==> src/rtl/key_pkg.sv <==
// ----------------------------------------------------------------------------
// key_pkg
//   Shared definitions for the key_debounce block:
//     KEY_W        number of key channels (4)
//     key_state_t  per-channel debounce FSM state
//     db_cnt()     debounce length in sys_clk cycles
//     long_cnt()   long-press threshold in sys_clk cycles
//     cnt_width()  counter width for a count of n, never below 1 bit
// ----------------------------------------------------------------------------
package key_pkg;

    localparam int unsigned KEY_W = 4;

    typedef enum logic [1:0] {
        IDLE_UP   = 2'd0,
        WAIT_DOWN = 2'd1,
        HELD_DOWN = 2'd2,
        WAIT_UP   = 2'd3
    } key_state_t;

    function automatic int unsigned db_cnt(input int unsigned clk_freq_hz,
                                           input int unsigned debounce_ms);
        return clk_freq_hz / 1000 * debounce_ms;
    endfunction

    function automatic int unsigned long_cnt(input int unsigned clk_freq_hz,
                                             input int unsigned long_ms);
        return clk_freq_hz / 1000 * long_ms;
    endfunction

    // $clog2(n) bits hold 0..n-1; a count of 1 still needs a 1-bit register.
    function automatic int unsigned cnt_width(input int unsigned n);
        return (n <= 2) ? 1 : $clog2(n);
    endfunction

endpackage

==> src/rtl/key_debounce_ch.sv <==
// ----------------------------------------------------------------------------
// key_debounce_ch
//   One debounce channel: 2-flop synchronizer, four-state debounce FSM with a
//   saturating stable-time counter and, when KEY_LONG_PRESS_EN is defined, a
//   long-press counter that emits a single pulse per press.
//
//   Parameters
//     DB_CNT      cycles the synchronized input must be stable
//     LONG_CNT    cycles held before key_long pulses (macro build only)
//   Ports
//     sys_clk     clock, rising edge
//     sys_rst     asynchronous active-high reset
//     key         raw button, active-low
//     key_level   debounced state, 1 = pressed
//     key_press   one-cycle pulse on debounced press
//     key_release one-cycle pulse on debounced release
//     key_long    one-cycle pulse when a press lasts LONG_CNT cycles
//
//   Build option: KEY_LONG_PRESS_EN enables the long-press counter; without
//   it key_long is constant 0.
// ----------------------------------------------------------------------------
module key_debounce_ch
    import key_pkg::*;
#(
    parameter int unsigned DB_CNT   = 5,
    parameter int unsigned LONG_CNT = 20
) (
    input  logic sys_clk,
    input  logic sys_rst,
    input  logic key,
    output logic key_level,
    output logic key_press,
    output logic key_release,
    output logic key_long
);

    localparam int unsigned    DB_W    = cnt_width(DB_CNT);
    localparam logic [DB_W-1:0] DB_LAST = DB_W'(DB_CNT - 1);

    logic [1:0]      sync;
    logic            s;
    key_state_t      state;
    logic [DB_W-1:0] cnt;

    // Synchronizer resets to the released level so a reset never looks like
    // a press edge.
    always_ff @(posedge sys_clk or posedge sys_rst) begin
        if (sys_rst) begin
            sync <= '1;
        end else begin
            sync <= {sync[0], key};
        end
    end

    assign s = sync[1];

    // The state that accepts the edge clears the counter; the waiting state
    // then needs DB_CNT consecutive matching samples, the last of which
    // triggers the transition, so the counter never exceeds DB_CNT-1.
    always_ff @(posedge sys_clk or posedge sys_rst) begin
        if (sys_rst) begin
            state       <= IDLE_UP;
            cnt         <= '0;
            key_level   <= 1'b0;
            key_press   <= 1'b0;
            key_release <= 1'b0;
        end else begin
            key_press   <= 1'b0;
            key_release <= 1'b0;
            case (state)
                IDLE_UP: begin
                    cnt <= '0;
                    if (!s) begin
                        state <= WAIT_DOWN;
                    end
                end
                WAIT_DOWN: begin
                    if (s) begin
                        state <= IDLE_UP;
                        cnt   <= '0;
                    end else if (cnt == DB_LAST) begin
                        state     <= HELD_DOWN;
                        cnt       <= '0;
                        key_level <= 1'b1;
                        key_press <= 1'b1;
                    end else begin
                        cnt <= cnt + 1'b1;
                    end
                end
                HELD_DOWN: begin
                    cnt <= '0;
                    if (s) begin
                        state <= WAIT_UP;
                    end
                end
                WAIT_UP: begin
                    if (!s) begin
                        state <= HELD_DOWN;
                        cnt   <= '0;
                    end else if (cnt == DB_LAST) begin
                        state       <= IDLE_UP;
                        cnt         <= '0;
                        key_level   <= 1'b0;
                        key_release <= 1'b1;
                    end else begin
                        cnt <= cnt + 1'b1;
                    end
                end
                default: begin
                    state <= IDLE_UP;
                    cnt   <= '0;
                end
            endcase
        end
    end

`ifdef KEY_LONG_PRESS_EN
    localparam int unsigned      LONG_W    = cnt_width(LONG_CNT);
    localparam logic [LONG_W-1:0] LONG_LAST = LONG_W'(LONG_CNT - 1);

    logic [LONG_W-1:0] long_cnt_q;
    logic              long_done;

    // Counts cycles spent in HELD_DOWN (paused while a release is being
    // qualified). It parks at LONG_CNT-1; long_done keeps the pulse to one
    // per press and is only cleared once the key is fully released.
    always_ff @(posedge sys_clk or posedge sys_rst) begin
        if (sys_rst) begin
            long_cnt_q <= '0;
            long_done  <= 1'b0;
            key_long   <= 1'b0;
        end else begin
            key_long <= 1'b0;
            case (state)
                IDLE_UP: begin
                    long_cnt_q <= '0;
                    long_done  <= 1'b0;
                end
                HELD_DOWN: begin
                    if (long_cnt_q == LONG_LAST) begin
                        if (!long_done) begin
                            key_long <= 1'b1;
                        end
                        long_done <= 1'b1;
                    end else begin
                        long_cnt_q <= long_cnt_q + 1'b1;
                    end
                end
                default: begin
                    long_cnt_q <= long_cnt_q;
                end
            endcase
        end
    end
`else
    assign key_long = 1'b0;
`endif

endmodule

==> src/rtl/key_debounce.sv <==
// ----------------------------------------------------------------------------
// key_debounce
//   Four independent debounced push-buttons with press / release pulses and
//   an optional long-press pulse.
//
//   Parameters
//     CLK_FREQ_HZ  sys_clk frequency in Hz
//     DEBOUNCE_MS  required stable time in ms
//     LONG_MS      long-press threshold in ms
//   Ports
//     sys_clk      clock, rising edge
//     sys_rst      asynchronous active-high reset
//     key[3:0]     raw buttons, active-low
//     key_level    debounced state, 1 = pressed
//     key_press    one-cycle pulse per debounced press
//     key_release  one-cycle pulse per debounced release
//     key_long     one-cycle pulse when a press reaches the long threshold
//
//   Build option: KEY_LONG_PRESS_EN enables long-press detection; otherwise
//   key_long is tied to 0.
// ----------------------------------------------------------------------------
module key_debounce
    import key_pkg::*;
#(
    parameter int unsigned CLK_FREQ_HZ = 50_000_000,
    parameter int unsigned DEBOUNCE_MS = 20,
    parameter int unsigned LONG_MS     = 1000
) (
    input  logic             sys_clk,
    input  logic             sys_rst,
    input  logic [KEY_W-1:0] key,
    output logic [KEY_W-1:0] key_level,
    output logic [KEY_W-1:0] key_press,
    output logic [KEY_W-1:0] key_release,
    output logic [KEY_W-1:0] key_long
);

    localparam int unsigned DB_CNT   = db_cnt(CLK_FREQ_HZ, DEBOUNCE_MS);
    localparam int unsigned LONG_CNT = long_cnt(CLK_FREQ_HZ, LONG_MS);

    for (genvar i = 0; i < KEY_W; i++) begin : g_ch
        key_debounce_ch #(
            .DB_CNT   (DB_CNT),
            .LONG_CNT (LONG_CNT)
        ) u_ch (
            .sys_clk     (sys_clk),
            .sys_rst     (sys_rst),
            .key         (key[i]),
            .key_level   (key_level[i]),
            .key_press   (key_press[i]),
            .key_release (key_release[i]),
            .key_long    (key_long[i])
        );
    end

endmodule

==> config.mk <==
export PLATFORM = ihp-sg13g2
export DESIGN_NAME = key_debounce
export DESIGN_NICKNAME = d
export VERILOG_FILES = /design/src/rtl/key_pkg.sv /design/src/rtl/key_debounce_ch.sv /design/src/rtl/key_debounce.sv
export SDC_FILE = /design/constraint.sdc
export NUM_CORES = 1
export LEC_CHECK = 0
export BUFFER_PORTS_ARGS = -buffer_cell sg13g2_buf_4
export CAP_MARGIN = 5
export CORE_ASPECT_RATIO = 0.9
export CORE_MARGIN = 18
export CORE_UTILIZATION = 48
export CTS_BUF_LIST = sg13g2_buf_8
export DETAILED_ROUTE_END_ITERATION = 16
export PLACE_DENSITY = 0.78
export SETUP_SLACK_MARGIN = 0.4
export SKIP_LAST_GASP = 1
export SLEW_MARGIN = 10
export SYNTH_ARGS = -nofsm -noshare
export SYNTH_HDL_FRONTEND = slang
export SYNTH_SLANG_ARGS = --single-unit
==> constraint.sdc <==
create_clock -name sys_clk -period 2.8 [get_ports sys_clk]
set_clock_uncertainty 0.1 [all_clocks]
set_input_delay 0.56 -clock sys_clk [delete_from_list [all_inputs] [get_ports sys_clk]]
set_output_delay 0.56 -clock sys_clk [all_outputs]
set_load 0.03 [all_outputs]
Word level (Yosys, flattened, before mapping)
Index checks and enable logic that the tools add are counted.
- equal/unequal tests: 48
- reduce and logical (&&, ||, !) cells: 20
- add/sub/neg operators: 4
- multiplexer cells: 84
- operators with widths (operator ; count):
    20-bit 2-to-1 mux ; 12
    20-bit one-hot mux with 3 select lines ; 4
    20-bit by 1-bit adder with 20-bit output (second input constant) ; 4
    20-bit equality test (second input constant) ; 4
    2-bit 2-to-1 mux ; 24
    1-bit 2-to-1 mux ; 36
    2-bit by 1-bit inequality test with 1-bit output (second input constant) ; 16
    2-bit one-hot mux with 4 select lines ; 4
    5-bit AND reduction ; 4
    2-bit equality test (second input constant) ; 8
    2-bit inequality test (second input constant) ; 8
    4-bit AND reduction ; 4
    3-bit by 1-bit inequality test with 1-bit output (second input constant) ; 4
    3-bit inequality test (second input constant) ; 4
    2-bit by 1-bit equality test with 1-bit output (second input constant) ; 4
    2-bit logical NOT ; 4
    1-bit one-hot mux with 2 select lines ; 4
    2-bit nonzero test ; 4
    2-bit OR reduction ; 4
- bits of input ports: 6
- register bits: 108
- word-level logic and storage cells: 180
- output and inout port bits: 16

Logic depth before layout (Yosys ltp)
Gate-level depths: netlist (run 1).
- word-level depth: 4
- gate-level depth with buffers: 7
- depth with buffers taken out: 5

Cells and area by module
Synthesis (run 1) repeated with hierarchy kept, for this count alone.
- cells, all modules: 471
- area, all modules: 8928.7 um2
- modules (own cells, without submodules) (module ; instances ; area each (um2) ; sequential area each (um2) ; cells an instance):
    key_debounce_ch at g_ch[0].u_ch ... ; 3 ; 2226.3 ; 1322.7 ; 117
    key_debounce_ch at g_ch[1].u_ch ; 1 ; 2249.9 ; 1322.7 ; 120

Worst setup path before layout (run 1)
No wires, ideal clock.
- path type: reg2reg
- from: reg g_ch[3].u_ch.cnt[0]
- to: reg g_ch[3].u_ch.cnt[19]
- setup time: 122 ps
- period minus slack after synthesis: 1213 ps
- stages on the path, launching flop included: 7
- data required time: 2578 ps
- slack: 1587 ps
- data arrival time: 991 ps
- path buffers: 1
- path through: dfrbpq_1 -> nand4_1 -> buf_4 -> nor4_2 -> nand4_1 -> xor2_1 -> nor2_1
- longest elaborated chain between the ends: 4
- elaborated cells between the ends (all ways): 6
- classes of those cells: add/sub (1); eq/ne (1); mux (4)
- RTL lines (item ; line ; text):
    start: declaration ; key_debounce_ch.sv:43 ; logic [DB_W-1:0] cnt;
    start signal: assignment ; key_debounce_ch.sv:87 ; cnt <= cnt + 1'b1;
    start signal: assignment ; key_debounce_ch.sv:106 ; cnt <= cnt + 1'b1;
    20-bit by 1-bit adder with 20-bit output / 20-bit equality test (equally long branches) ; - ;
    20-bit 2-to-1 mux * ; key_debounce_ch.sv:81, key_debounce_ch.sv:100 ;
    20-bit 2-to-1 mux, on equally long branches ; key_debounce_ch.sv:78, key_debounce_ch.sv:97 ;
    20-bit one-hot mux with 3 select lines * ; key_debounce_ch.sv:70 ; case (state)
Every way passes the cells marked *; elsewhere a longest branch is shown, timed or not.
A chain may end at the register's enable or synchronous reset.

Worst setup path after layout (run 1)
- from: reg g_ch[2].u_ch.cnt[0]
- to: reg g_ch[2].u_ch.key_level
- longest elaborated chain between the ends: 3
- elaborated cells between the ends (all ways): 4
- classes of those cells: eq/ne (3); reduce/logical (1)
- RTL lines (item ; line ; text):
    start: declaration ; key_debounce_ch.sv:43 ;
    start signal: assignment ; key_debounce_ch.sv:87 ;
    start signal: assignment ; key_debounce_ch.sv:106 ;
    20-bit equality test * ; key_debounce_ch.sv:81, key_debounce_ch.sv:100 ;
    2-bit by 1-bit inequality test with 1-bit output (no source line) ; - ;
    5-bit AND reduction (no source line) * ; - ;
    end signal: assignment ; key_debounce_ch.sv:64 ; key_level <= 1'b0;
    end signal: assignment ; key_debounce_ch.sv:84 ; key_level <= 1'b1;
    end signal: assignment ; key_debounce_ch.sv:103 ; key_level <= 1'b0;
    end: declaration ; key_debounce_ch.sv:31 ; output logic key_level,
Marked as above.

==> PnR_summary.wiki, run 1 <==
{| class="wikitable"
! Metric !! Value
|-
| Yosys warning total || 1
|-
| DRC errors left || 0
|-
| Number of flip-flops and latches in the synthesized netlist || 108
|-
| Post-CTS setup buffers || 0
|-
| Cell accounting for the most synthesized area || sg13g2_dfrbpq_1
|-
| Number of H-tree levels || 4
|-
| DR WL/cell || 21.9 um
|-
| Detailed Place HPWL || 8810 um
|-
| Maximum number of pins on one net before global-route repair || 17
|-
| Power density cells || 303 mW/mm^2
|-
| Peak Freq || 0.616 GHz
|-
| Fraction of layout cells with a size suffix above 1 || 9.60%
|-
| Number of antenna violations at the first check in global routing || 0
|-
| Setup violators final || 0
|-
| VDD IR max || 3.72 mV
|-
| Most instantiated library cell after synthesis || sg13g2_dfrbpq_1
|-
| Static Leak || 606 nW
|-
| Layout overhead on the synthesized area || 5.75%
|-
| Cells after synthesis || 504
|-
| CP arrival || 1.64 ns
|-
| Synthesized area || 0.00921 sq mm
|-
| Clock latency reported for the late side of the worst-skew pair || 0.23 ns
|-
| Floorplan die area || 0.0305 sq mm
|-
| Biggest fanout along the worst timing path || 7
|-
| Ports placed on the boundary || 22
|-
| Drt pass-1 iters || 4
|-
| Overall power || 2.95 mW
|-
| Post-detailed-route via-to-cell ratio || 6.13
|-
| Via count of the routed design || 3255
|-
| Sequential power share || 71.2%
|-
| CTS Hold Buffers Added || 0
|-
| Initial standard-cell utilization of the core || 49.3%
|-
| Setup repair after global routing missed its margin || false
|-
| Switching power share of the total || 13.3%
|-
| Worst path setup slack after routing || 1.18 ns
|-
| Wire length of the first global-routing pass || 20100 um
|-
| Leading register cell type out of synthesis || sg13g2_dfrbpq_1
|-
| Number of DRC markers in iteration 0 || 162
|-
| Register clock-pin slew on the reported worst setup and hold paths || 0.03 ns
|-
| Cts bufs inserted || 17
|-
| Non-filler cells in the finished layout || 531
|-
| TritonCTS clock tree || built
|-
| Failing checks || fanout limit
|-
| Number of global-route vias before repair || 3406
|-
| Buffers from clock root to sink, at most || 2
|-
| Type of the worst min-delay path || register to register
|-
| Number of nets with antenna violations after routing || 0
|-
| Top cells by area in the synthesized netlist || sg13g2_dfrbpq_1, sg13g2_xor2_1, sg13g2_nor2_1
|-
| Kind of start point of the critical path || register
|-
| Reported net switching power || 0.394 mW
|-
| Area share of the leading cell type in the synthesized netlist || 57.4%
|-
| Global-route total usage across every layer || 5.55%
|-
| Post-synthesis sequential area ratio || 57.4%
|-
| Critical Setup Path Class || register to register
|-
| Setup Slack @ Placement || 1.12 ns
|-
| Hold Violations, Final || 0
|-
| Pins over their fanout limit || 1
|-
| Slew @ Worst Pin || 0.412 ns
|-
| Max-cap violation count || 0
|-
| Cell Count Post-Placement || 510
|-
| Total congestion overflow after global routing || 0
|-
| Run status || finished with violations
|-
| Antenna Diode Count || 0
|-
| Worst Path Required || 2.81 ns
|-
| Port bufs || 17
|-
| Number of cells upsized or downsized after cts || 0
|-
| Number of slew-limit violations in the final report || 0
|-
| Tapcells inserted || 0
|-
| Routability cong. || 0.503
|-
| Width of the chip || 182 um
|-
| Fraction of power consumed by combinational cells || 1.8%
|-
| Placeable Area || 0.0187 sq mm
|-
| Average cell area after synthesis || 18.3 sq um
|-
| Clock power frac || 27.0%
|-
| Internal cell power || 2.55 mW
|-
| Fin Setup TNS || 0 ns
|-
| Routed WL || 11700 um
|-
| Chip height || 167 um
|-
| Tcrit/Tclk final || 58.0%
|-
| Top cells by count, synth || sg13g2_dfrbpq_1, sg13g2_nor2_1, sg13g2_xor2_1
|-
| Nets || 535
|-
| Site Rows || 34
|-
| Min Clock Period, post-route || 1.62 ns
|-
| Number of distinct library cells after synthesis || 28
|-
| Number of sinks on the clock net || 108
|-
| Root cell of the clock tree || sg13g2_buf_8
|-
| Type of destination of the critical path || register
|-
| Rel. slew slack || 83.6%
|-
| Fillers || 1010
|}
[cells by family after synthesis]
logic type / after synthesis / share of synthesized area, %
AOI/OAI and AO/OA: 8 / 0.827
xor gates and xnor gates: 80 / 12.6
buffers and inverters: 62 / 5.08
DFF: 108 / 57.4
other: 1 / 0.0788
and+or+nand+nor: 245 / 24.0
[flip-flops by register name, summed over array words and instances, names as in the netlist]
name / flops
g_ch.u_ch.cnt: 80
g_ch.u_ch.state: 8
g_ch.u_ch.sync: 8
g_ch.u_ch.key_level: 4
g_ch.u_ch.key_press: 4
g_ch.u_ch.key_release: 4
[layout make-up]
type / count / area, sq um / share of cell area, %
inverters: 25 / 138 / 1.42
multi-input cells: 333 / 3440 / 35.4
clock inverters: 4 / 21.8 / 0.224
tie cells: 4 / 29.0 / 0.298
flip-flops and latches: 108 / 5290 / 54.3
repair buffers: 40 / 415 / 4.27
clock buffers: 17 / 401 / 4.12
[critical path: stages, from the launching register on]
cell	delay (ns)
sg13g2_dfrbpq_1	0.23
sg13g2_nand4_1	0.37
sg13g2_nor3_2	0.23
sg13g2_nand4_1	0.36
sg13g2_nor3_2	0.13
sg13g2_nand3b_1	0.09
[placed cells by master (no fill, tap or decap), drive strengths merged]
master,n
nor2,89
tielo,4
xnor2,32
inv,29
nor3,16
nand2,36
dfrbpq,108
a22oi,2
and4,1
buf,57
nand3b,2
nand2b,13
and2,9
xor2,48
o21ai,6
or2,9
nand4,30
nor4,13
and3,1
nand3,25
nor2b,1
[final timing paths]
| kind | from | endpoint | slack (ns) | cells after the start |
|---|---|---|---|---|
| max | g_ch[2].u_ch.cnt[0] | g_ch[2].u_ch.key_level | 1.18 | 5 |
| min | g_ch[1].u_ch.sync[0] | g_ch[1].u_ch.sync[1] | 0.09 | 0 |
| max reg2reg | g_ch[2].u_ch.cnt[0] | g_ch[2].u_ch.key_level | 1.18 | 5 |
| min reg2reg | g_ch[1].u_ch.sync[0] | g_ch[1].u_ch.sync[1] | 0.09 | 0 |
| max in group asynchronous | sys_rst | g_ch[3].u_ch.key_release | 1.38 | 5 |
| min in group asynchronous | sys_rst | g_ch[2].u_ch.cnt[8] | 0.49 | 2 |
[stage by stage]
step | hold WS (ns) | instance area (sq um) | util, %
2_1_floorplan | 0.0836 | 9230 | -
3_3_place_gp | 0.0851 | 9320 | 49.8
3_5_place_dp | 0.0845 | 9320 | 49.8
4_1_cts | 0.0859 | 9740 | 52.1
5_1_grt | 0.0953 | 9740 | 52.1
6_report | 0.0909 | 9740 | 52.1
[routing by layer]
metal / vias to the layer above / GRT usage [%] / routed length (um)
Metal5: - / 0 / 0
Metal4: 0 / 0 / 177
Metal3: 42 / 9.06 / 5260
Metal2: 1452 / 13.7 / 6220
Metal1: 1761 / - / -
[power groups by stage]
stage | logic, mW | registers, mW | clock network (mW)
finish | 0.0526 | 2.10 | 0.795
global route | 0.0592 | 2.10 | 0.874
CTS | 0.0537 | 2.10 | 0.820
detailed placement | 0.0535 | 2.12 | 0
global placement | 0.0513 | 2.12 | 0
floorplan | 0.0357 | 2.12 | 0
(Power assumes the default switching activity.)
==> run 2: changes to the inputs <==
Settings changed: PLACE_DENSITY 0.78 to 0.75.
Clock period 2.8 ns to 1.57 ns, I/O delays scaled along.
==> PnR_summary.wiki, run 2 (synthesis results as in run 1) <==
{| class="wikitable"
! Metric !! Value
|-
| Rel. slew slack || 90.7%
|-
| Failing checks || fanout limit
|-
| Maximum number of pins on one net before global-route repair || 17
|-
| Tcrit/Tclk final || 81.5%
|-
| Worst path bufs/invs || 1
|-
| Fin Setup TNS || 0 ns
|-
| Registers with the highest flip-flop counts || g_ch.u_ch.cnt x80, g_ch.u_ch.state x8, g_ch.u_ch.sync x8
|-
| Initial standard-cell utilization of the core || 49.3%
|-
| Clock power frac || 27.0%
|-
| Number of flip-flops under the largest register name || 80
|-
| Biggest fanout along the worst timing path || 5
|-
| Slowest-stage cell, CP || sg13g2_dfrbpq_2
|-
| Type of the worst min-delay path || register to register
|-
| Slew @ Worst Pin || 0.234 ns
|-
| Layout overhead on the synthesized area || 20.0%
|-
| Setup Slack @ Placement || 0.149 ns
|-
| Nets || 646
|-
| Antenna Diode Count || 0
|-
| Family with the most delay on the worst path || simple AND/OR/NAND/NOR gates
|-
| Post-route cell area || 0.0111 sq mm
|-
| Largest stage delay on the critical path || 0.21 ns
|-
| Source of the worst register-to-register timing path || g_ch[3].u_ch.cnt[8]
|-
| Tapcells inserted || 0
|-
| Routability cong. || 0.520
|-
| Pins over their fanout limit || 1
|-
| Type of destination of the critical path || register
|-
| Detailed Place HPWL || 8560 um
|-
| Most frequent standard cell in the layout excluding fill and tap cells || sg13g2_buf_1
|-
| Number of nets with antenna violations after routing || 0
|-
| Sequential power share || 70.7%
|-
| Floorplan die area || 0.0305 sq mm
|-
| Post-detailed-route via-to-cell ratio || 5.93
|-
| Via count of the routed design || 3804
|-
| Global-route total usage across every layer || 6.06%
|-
| TritonCTS clock tree || built
|-
| Width of the chip || 182 um
|-
| Non-filler cells in the finished layout || 642
|-
| Placeable Area || 0.0187 sq mm
|-
| Cell Count Post-Placement || 521
|-
| Site Rows || 34
|-
| Hold Violations, Final || 0
|-
| Register-to-register setup slack || 0.29 ns
|-
| Cts bufs inserted || 17
|-
| DRC errors left || 0
|-
| Ports placed on the boundary || 22
|-
| Run status || finished with violations
|-
| Register with the highest flop count || g_ch.u_ch.cnt
|-
| Number of global-route vias before repair || 3737
|-
| Buffers from clock root to sink, at most || 2
|-
| VDD IR max || 8.04 mV
|-
| Worst Setup SP || g_ch[3].u_ch.cnt[8]
|-
| Wire length of the first global-routing pass || 22100 um
|-
| Drt pass-1 iters || 4
|-
| Total congestion overflow after global routing || 0
|-
| Chip height || 167 um
|-
| Clock latency reported for the late side of the worst-skew pair || 0.23 ns
|-
| Number of H-tree levels || 4
|-
| Reported net switching power || 0.728 mW
|-
| Root cell of the clock tree || sg13g2_buf_8
|-
| Critical Setup Path Class || register to register
|-
| Static Leak || 547 nW
|-
| Setup repair after global routing missed its margin || true
|-
| CP Capture Point || g_ch[3].u_ch.cnt[19]
|-
| Fraction of layout cells with a size suffix above 1 || 26.9%
|-
| Number of DRC markers in iteration 0 || 281
|-
| Min Clock Period, post-route || 1.28 ns
|-
| Reg-to-reg critical path endpoint || g_ch[3].u_ch.cnt[19]
|-
| Power density cells || 480 mW/mm^2
|-
| Port bufs || 17
|-
| Number of sinks on the clock net || 108
|-
| Internal cell power || 4.58 mW
|-
| CP arrival || 1.29 ns
|-
| Number of antenna violations at the first check in global routing || 0
|-
| Commonest cells after routing, fill and taps aside || sg13g2_buf_1, sg13g2_nor2_1, sg13g2_dfrbpq_1
|-
| Peak Freq || 0.782 GHz
|-
| Routed WL || 14700 um
|-
| Max-cap violation count || 0
|-
| Number of slew-limit violations in the final report || 0
|-
| Stages on the worst setup path || 6
|-
| DR WL/cell || 22.8 um
|-
| Switching power share of the total || 13.7%
|-
| Worst Path Required || 1.58 ns
|-
| Register clock-pin slew on the reported worst setup and hold paths || 0.03 ns
|-
| Worst reg2reg path depth || 6
|-
| Overall power || 5.31 mW
|-
| Kind of start point of the critical path || register
|-
| Worst path setup slack after routing || 0.291 ns
|-
| Setup violators final || 0
|-
| Fraction of power consumed by combinational cells || 2.3%
|-
| Top cell by count, worst path || sg13g2_nand4_1
|-
| Post-Place Cell Area || 0.00941 sq mm
|-
| CP Cell Sequence || nand4_1, nor4_2, buf_2, nand4_1, xor2_1, nor2_1
|}
-- run 2: power by group through the flow --
stage                     combinational [mW]  clock [mW]  sequential (mW)
final                                  0.123        1.43             3.75
after global routing                   0.136        1.57             3.75
after CTS                              0.112        1.45             3.75
after detailed placement              0.0987           0             3.78
after global placement                0.0960           0             3.78
after floorplan                       0.0638           0             3.78
-- run 2: area by class of cell --
cell class	instances	area [sq um]
Sequential cell	108	5370
Multi-Input combinational cell	333	3660
Fill cell	921	7640
Clock buffer	17	401
Inverter	25	142
Tie cell	4	29.0
Timing Repair Buffer	151	1430
Clock inverter	4	21.8
-- run 2: per-stage QoR --
step / hold WS, ns / utilization (%)
floorplan: 0.0836 / -
global route: 0.0688 / 59.1
finish: 0.0937 / 59.1
CTS: 0.0861 / 55.6
global placement: 0.0845 / 50.4
detailed placement: 0.0862 / 50.4
-- run 2: metal layers --
layer   routed length [um]  GRT usage [%]
Metal5                   0              0
Metal4                 427              0
Metal2                8250           15.6
Metal3                5990           9.35
-- run 2: how the worst min path moves through the flow --
stage | startpoint | end | slack (ns) | cells past startpoint
global placement | g_ch[3].u_ch.sync[0] | g_ch[3].u_ch.sync[1] | 0.08 | 0
global route | key[0] | g_ch[0].u_ch.sync[0] | 0.07 | 2
CTS | key[2] | g_ch[2].u_ch.sync[0] | 0.09 | 2
floorplan | g_ch[0].u_ch.sync[0] | g_ch[0].u_ch.sync[1] | 0.08 | 0
detailed placement | g_ch[1].u_ch.sync[0] | g_ch[1].u_ch.sync[1] | 0.09 | 0
finish | g_ch[1].u_ch.sync[0] | g_ch[1].u_ch.sync[1] | 0.09 | 0
-- run 2: repair_timing --
action                                  in CTS  in global routing
pin swaps                                   35                 63
endpoints found under the setup margin      68                 79
setup buffers                               54                 46
hold buffers                                 0                  0
resized for setup                           40                 69
==> run 3: changes to the inputs <==
Settings changed: PLACE_DENSITY 0.75 to 0.78.
Clock period 1.57 ns to 1 ns, I/O delays scaled along.
==> PnR_summary.wiki, run 3 (synthesis results as in run 1) <==
{| class="wikitable"
! Metric !! Value
|-
| Overall power || 8.49 mW
|-
| Number of global-route vias before repair || 4297
|-
| Chip height || 167 um
|-
| Reg-to-reg critical path endpoint || g_ch[3].u_ch.key_level
|-
| Pins over their fanout limit || 1
|-
| Setup repair after global routing missed its margin || true
|-
| Hold Path Depth || 2
|-
| Wire length of the first global-routing pass || 25700 um
|-
| Via count of the routed design || 4188
|-
| Min Clock Period, post-route || 1.25 ns
|-
| Layout overhead on the synthesized area || 37.1%
|-
| Buffers from clock root to sink, at most || 2
|-
| WHS Endpoint || g_ch[2].u_ch.sync[0]
|-
| Number of antenna violations at the first check in global routing || 0
|-
| Root cell of the clock tree || sg13g2_buf_8
|-
| Routability cong. || 0.482
|-
| Antenna Diode Count || 0
|-
| Number of nets with antenna violations after routing || 0
|-
| Clock latency reported for the late side of the worst-skew pair || 0.23 ns
|-
| Width of the chip || 182 um
|-
| Placeable Area || 0.0187 sq mm
|-
| DR WL/cell || 21.6 um
|-
| Maximum number of pins on one net before global-route repair || 17
|-
| Total congestion overflow after global routing || 0
|-
| Worst path bufs/invs || 2
|-
| Area occupied by multi-input gates || 0.00379 sq mm
|-
| Worst path setup slack after routing || -0.250 ns
|-
| Cts bufs inserted || 17
|-
| CP Cell Sequence || buf_2, nand2b_1, nor4_2, nand4_1, buf_4, nor3_2, nand3b_1
|-
| Most frequent standard cell in the layout excluding fill and tap cells || sg13g2_buf_1
|-
| Worst reg2reg path depth || 7
|-
| TritonCTS clock tree || built
|-
| Commonest cells after routing, fill and taps aside || sg13g2_buf_1, sg13g2_dfrbpq_1, sg13g2_nor2_1
|-
| CP arrival || 1.26 ns
|-
| VDD IR max || 8.10 mV
|-
| Critical Setup Path Class || register to register
|-
| Number of slew-limit violations in the final report || 0
|-
| Detailed Place HPWL || 10200 um
|-
| Combined flip-flop and latch cell area || 0.00538 sq mm
|-
| Number of H-tree levels || 4
|-
| Number of sinks on the clock net || 108
|-
| Port bufs || 17
|-
| Hold Violations, Final || 3
|-
| Initial standard-cell utilization of the core || 49.3%
|-
| DRC errors left || 0
|-
| Peak Freq || 0.800 GHz
|-
| Number of DRC markers in iteration 0 || 262
|-
| Kind of start point of the critical path || register
|-
| Source of the worst register-to-register timing path || g_ch[3].u_ch.cnt[13]
|-
| Static Leak || 483 nW
|-
| Global-route total usage across every layer || 7.17%
|-
| Run status || finished with violations
|-
| Number of flip-flops under the largest register name || 80
|-
| Non-filler cells in the finished layout || 766
|-
| Fraction of layout cells with a size suffix above 1 || 32.8%
|-
| Max-cap violation count || 0
|-
| Tapcells inserted || 0
|-
| Post-detailed-route via-to-cell ratio || 5.47
|-
| Setup violators final || 78
|-
| Fillers || 808
|-
| Tcrit/Tclk final || 125%
|-
| Drt pass-1 iters || 4
|-
| Biggest fanout along the worst timing path || 6
|-
| Family with the most delay on the worst path || simple AND/OR/NAND/NOR gates
|-
| Rel. slew slack || 91.6%
|-
| Type of destination of the critical path || register
|-
| Register-to-register setup slack || -0.25 ns
|-
| Fin Setup TNS || -12.63 ns
|-
| Site Rows || 34
|-
| Largest stage delay on the critical path || 0.19 ns
|-
| Registers with the highest flip-flop counts || g_ch.u_ch.cnt x80, g_ch.u_ch.state x8, g_ch.u_ch.sync x8
|-
| Routed WL || 16500 um
|-
| Register with the highest flop count || g_ch.u_ch.cnt
|-
| Hold slack || -0.0153 ns
|-
| Power density cells || 672 mW/mm^2
|-
| Setup Slack @ Placement || -0.250 ns
|-
| Cell Count Post-Placement || 653
|-
| Floorplan die area || 0.0305 sq mm
|-
| Slowest-stage cell, CP || sg13g2_nor4_2
|-
| Worst Path Required || 1.01 ns
|-
| Register clock-pin slew on the reported worst setup and hold paths || 0.03 ns
|-
| Ports placed on the boundary || 22
|-
| Failing checks || hold timing, fanout limit, setup timing
|-
| Slew @ Worst Pin || 0.212 ns
|-
| Nets || 762
|-
| Hold path startpoint || key[2]
|-
| Type of the worst min-delay path || input port to register
|}
run 3: what timing repair did:
| action | in CTS | in global routing |
|---|---|---|
| endpoints found under the hold margin | 4 | 4 |
| setup buffers | 57 | 27 |
| endpoints found under the setup margin | 112 | 112 |
| resized for setup | 100 | 46 |
| pin swaps | 68 | 58 |
run 3: per-layer routing:
metal	track usage [%]	vias up	routed length [um]
Metal5	0	-	34
Metal2	19.4	1889	9880
Metal1	-	2228	-
Metal3	10.4	69	6290
Metal4	0	2	349
run 3: final cells by class:
cell class              instances  area share (%)
clock buffers                  17            3.18
clock inverters                12           0.517
inverters                      25            1.31
multi-input cells             333            30.1
flip-flops and latches        108            42.6
tie cells                       4           0.230
repair buffers                267            22.1
run 3: worst max path at each step:
stage | cells after the start | end | start | slack [ns]
6_report | 7 | g_ch[3].u_ch.key_level | g_ch[3].u_ch.cnt[13] | -0.25
5_1_grt | 7 | g_ch[3].u_ch.cnt[16] | g_ch[3].u_ch.cnt[13] | -0.34
4_1_cts | 6 | g_ch[3].u_ch.cnt[17] | g_ch[3].u_ch.cnt[9] | -0.19
3_5_place_dp | 7 | g_ch[3].u_ch.cnt[16] | g_ch[3].u_ch.cnt[3] | -0.25
3_3_place_gp | 6 | g_ch[2].u_ch.key_level | g_ch[2].u_ch.cnt[10] | -0.19
2_1_floorplan | 6 | g_ch[3].u_ch.cnt[19] | g_ch[3].u_ch.cnt[6] | -0.16
run 3: power breakdown:
| part | switching, mW | total, mW | internal, mW |
|---|---|---|---|
| logic | 0.157 | 0.280 | 0.123 |
| registers | 0.0136 | 5.89 | 5.88 |
| clock network | 1.04 | 2.32 | 1.28 |
run 3: per-stage QoR:
step	hold slack (ns)	util, %	instance area, sq um
after CTS	-0.0261	65.2	12200
after global routing	-0.0423	67.5	12600
after floorplan	0.0836	-	9550
after detailed placement	0.0844	57.3	10700
final	-0.0153	67.5	12600
after global placement	0.0848	57.3	10700
run 3: worst reg2reg max path: cells and delay by family (launching register included):
family	cells	stage delay, ns
buffers and inverters	2	0.20
and+or+nand+nor	5	0.65
DFF	1	0.18
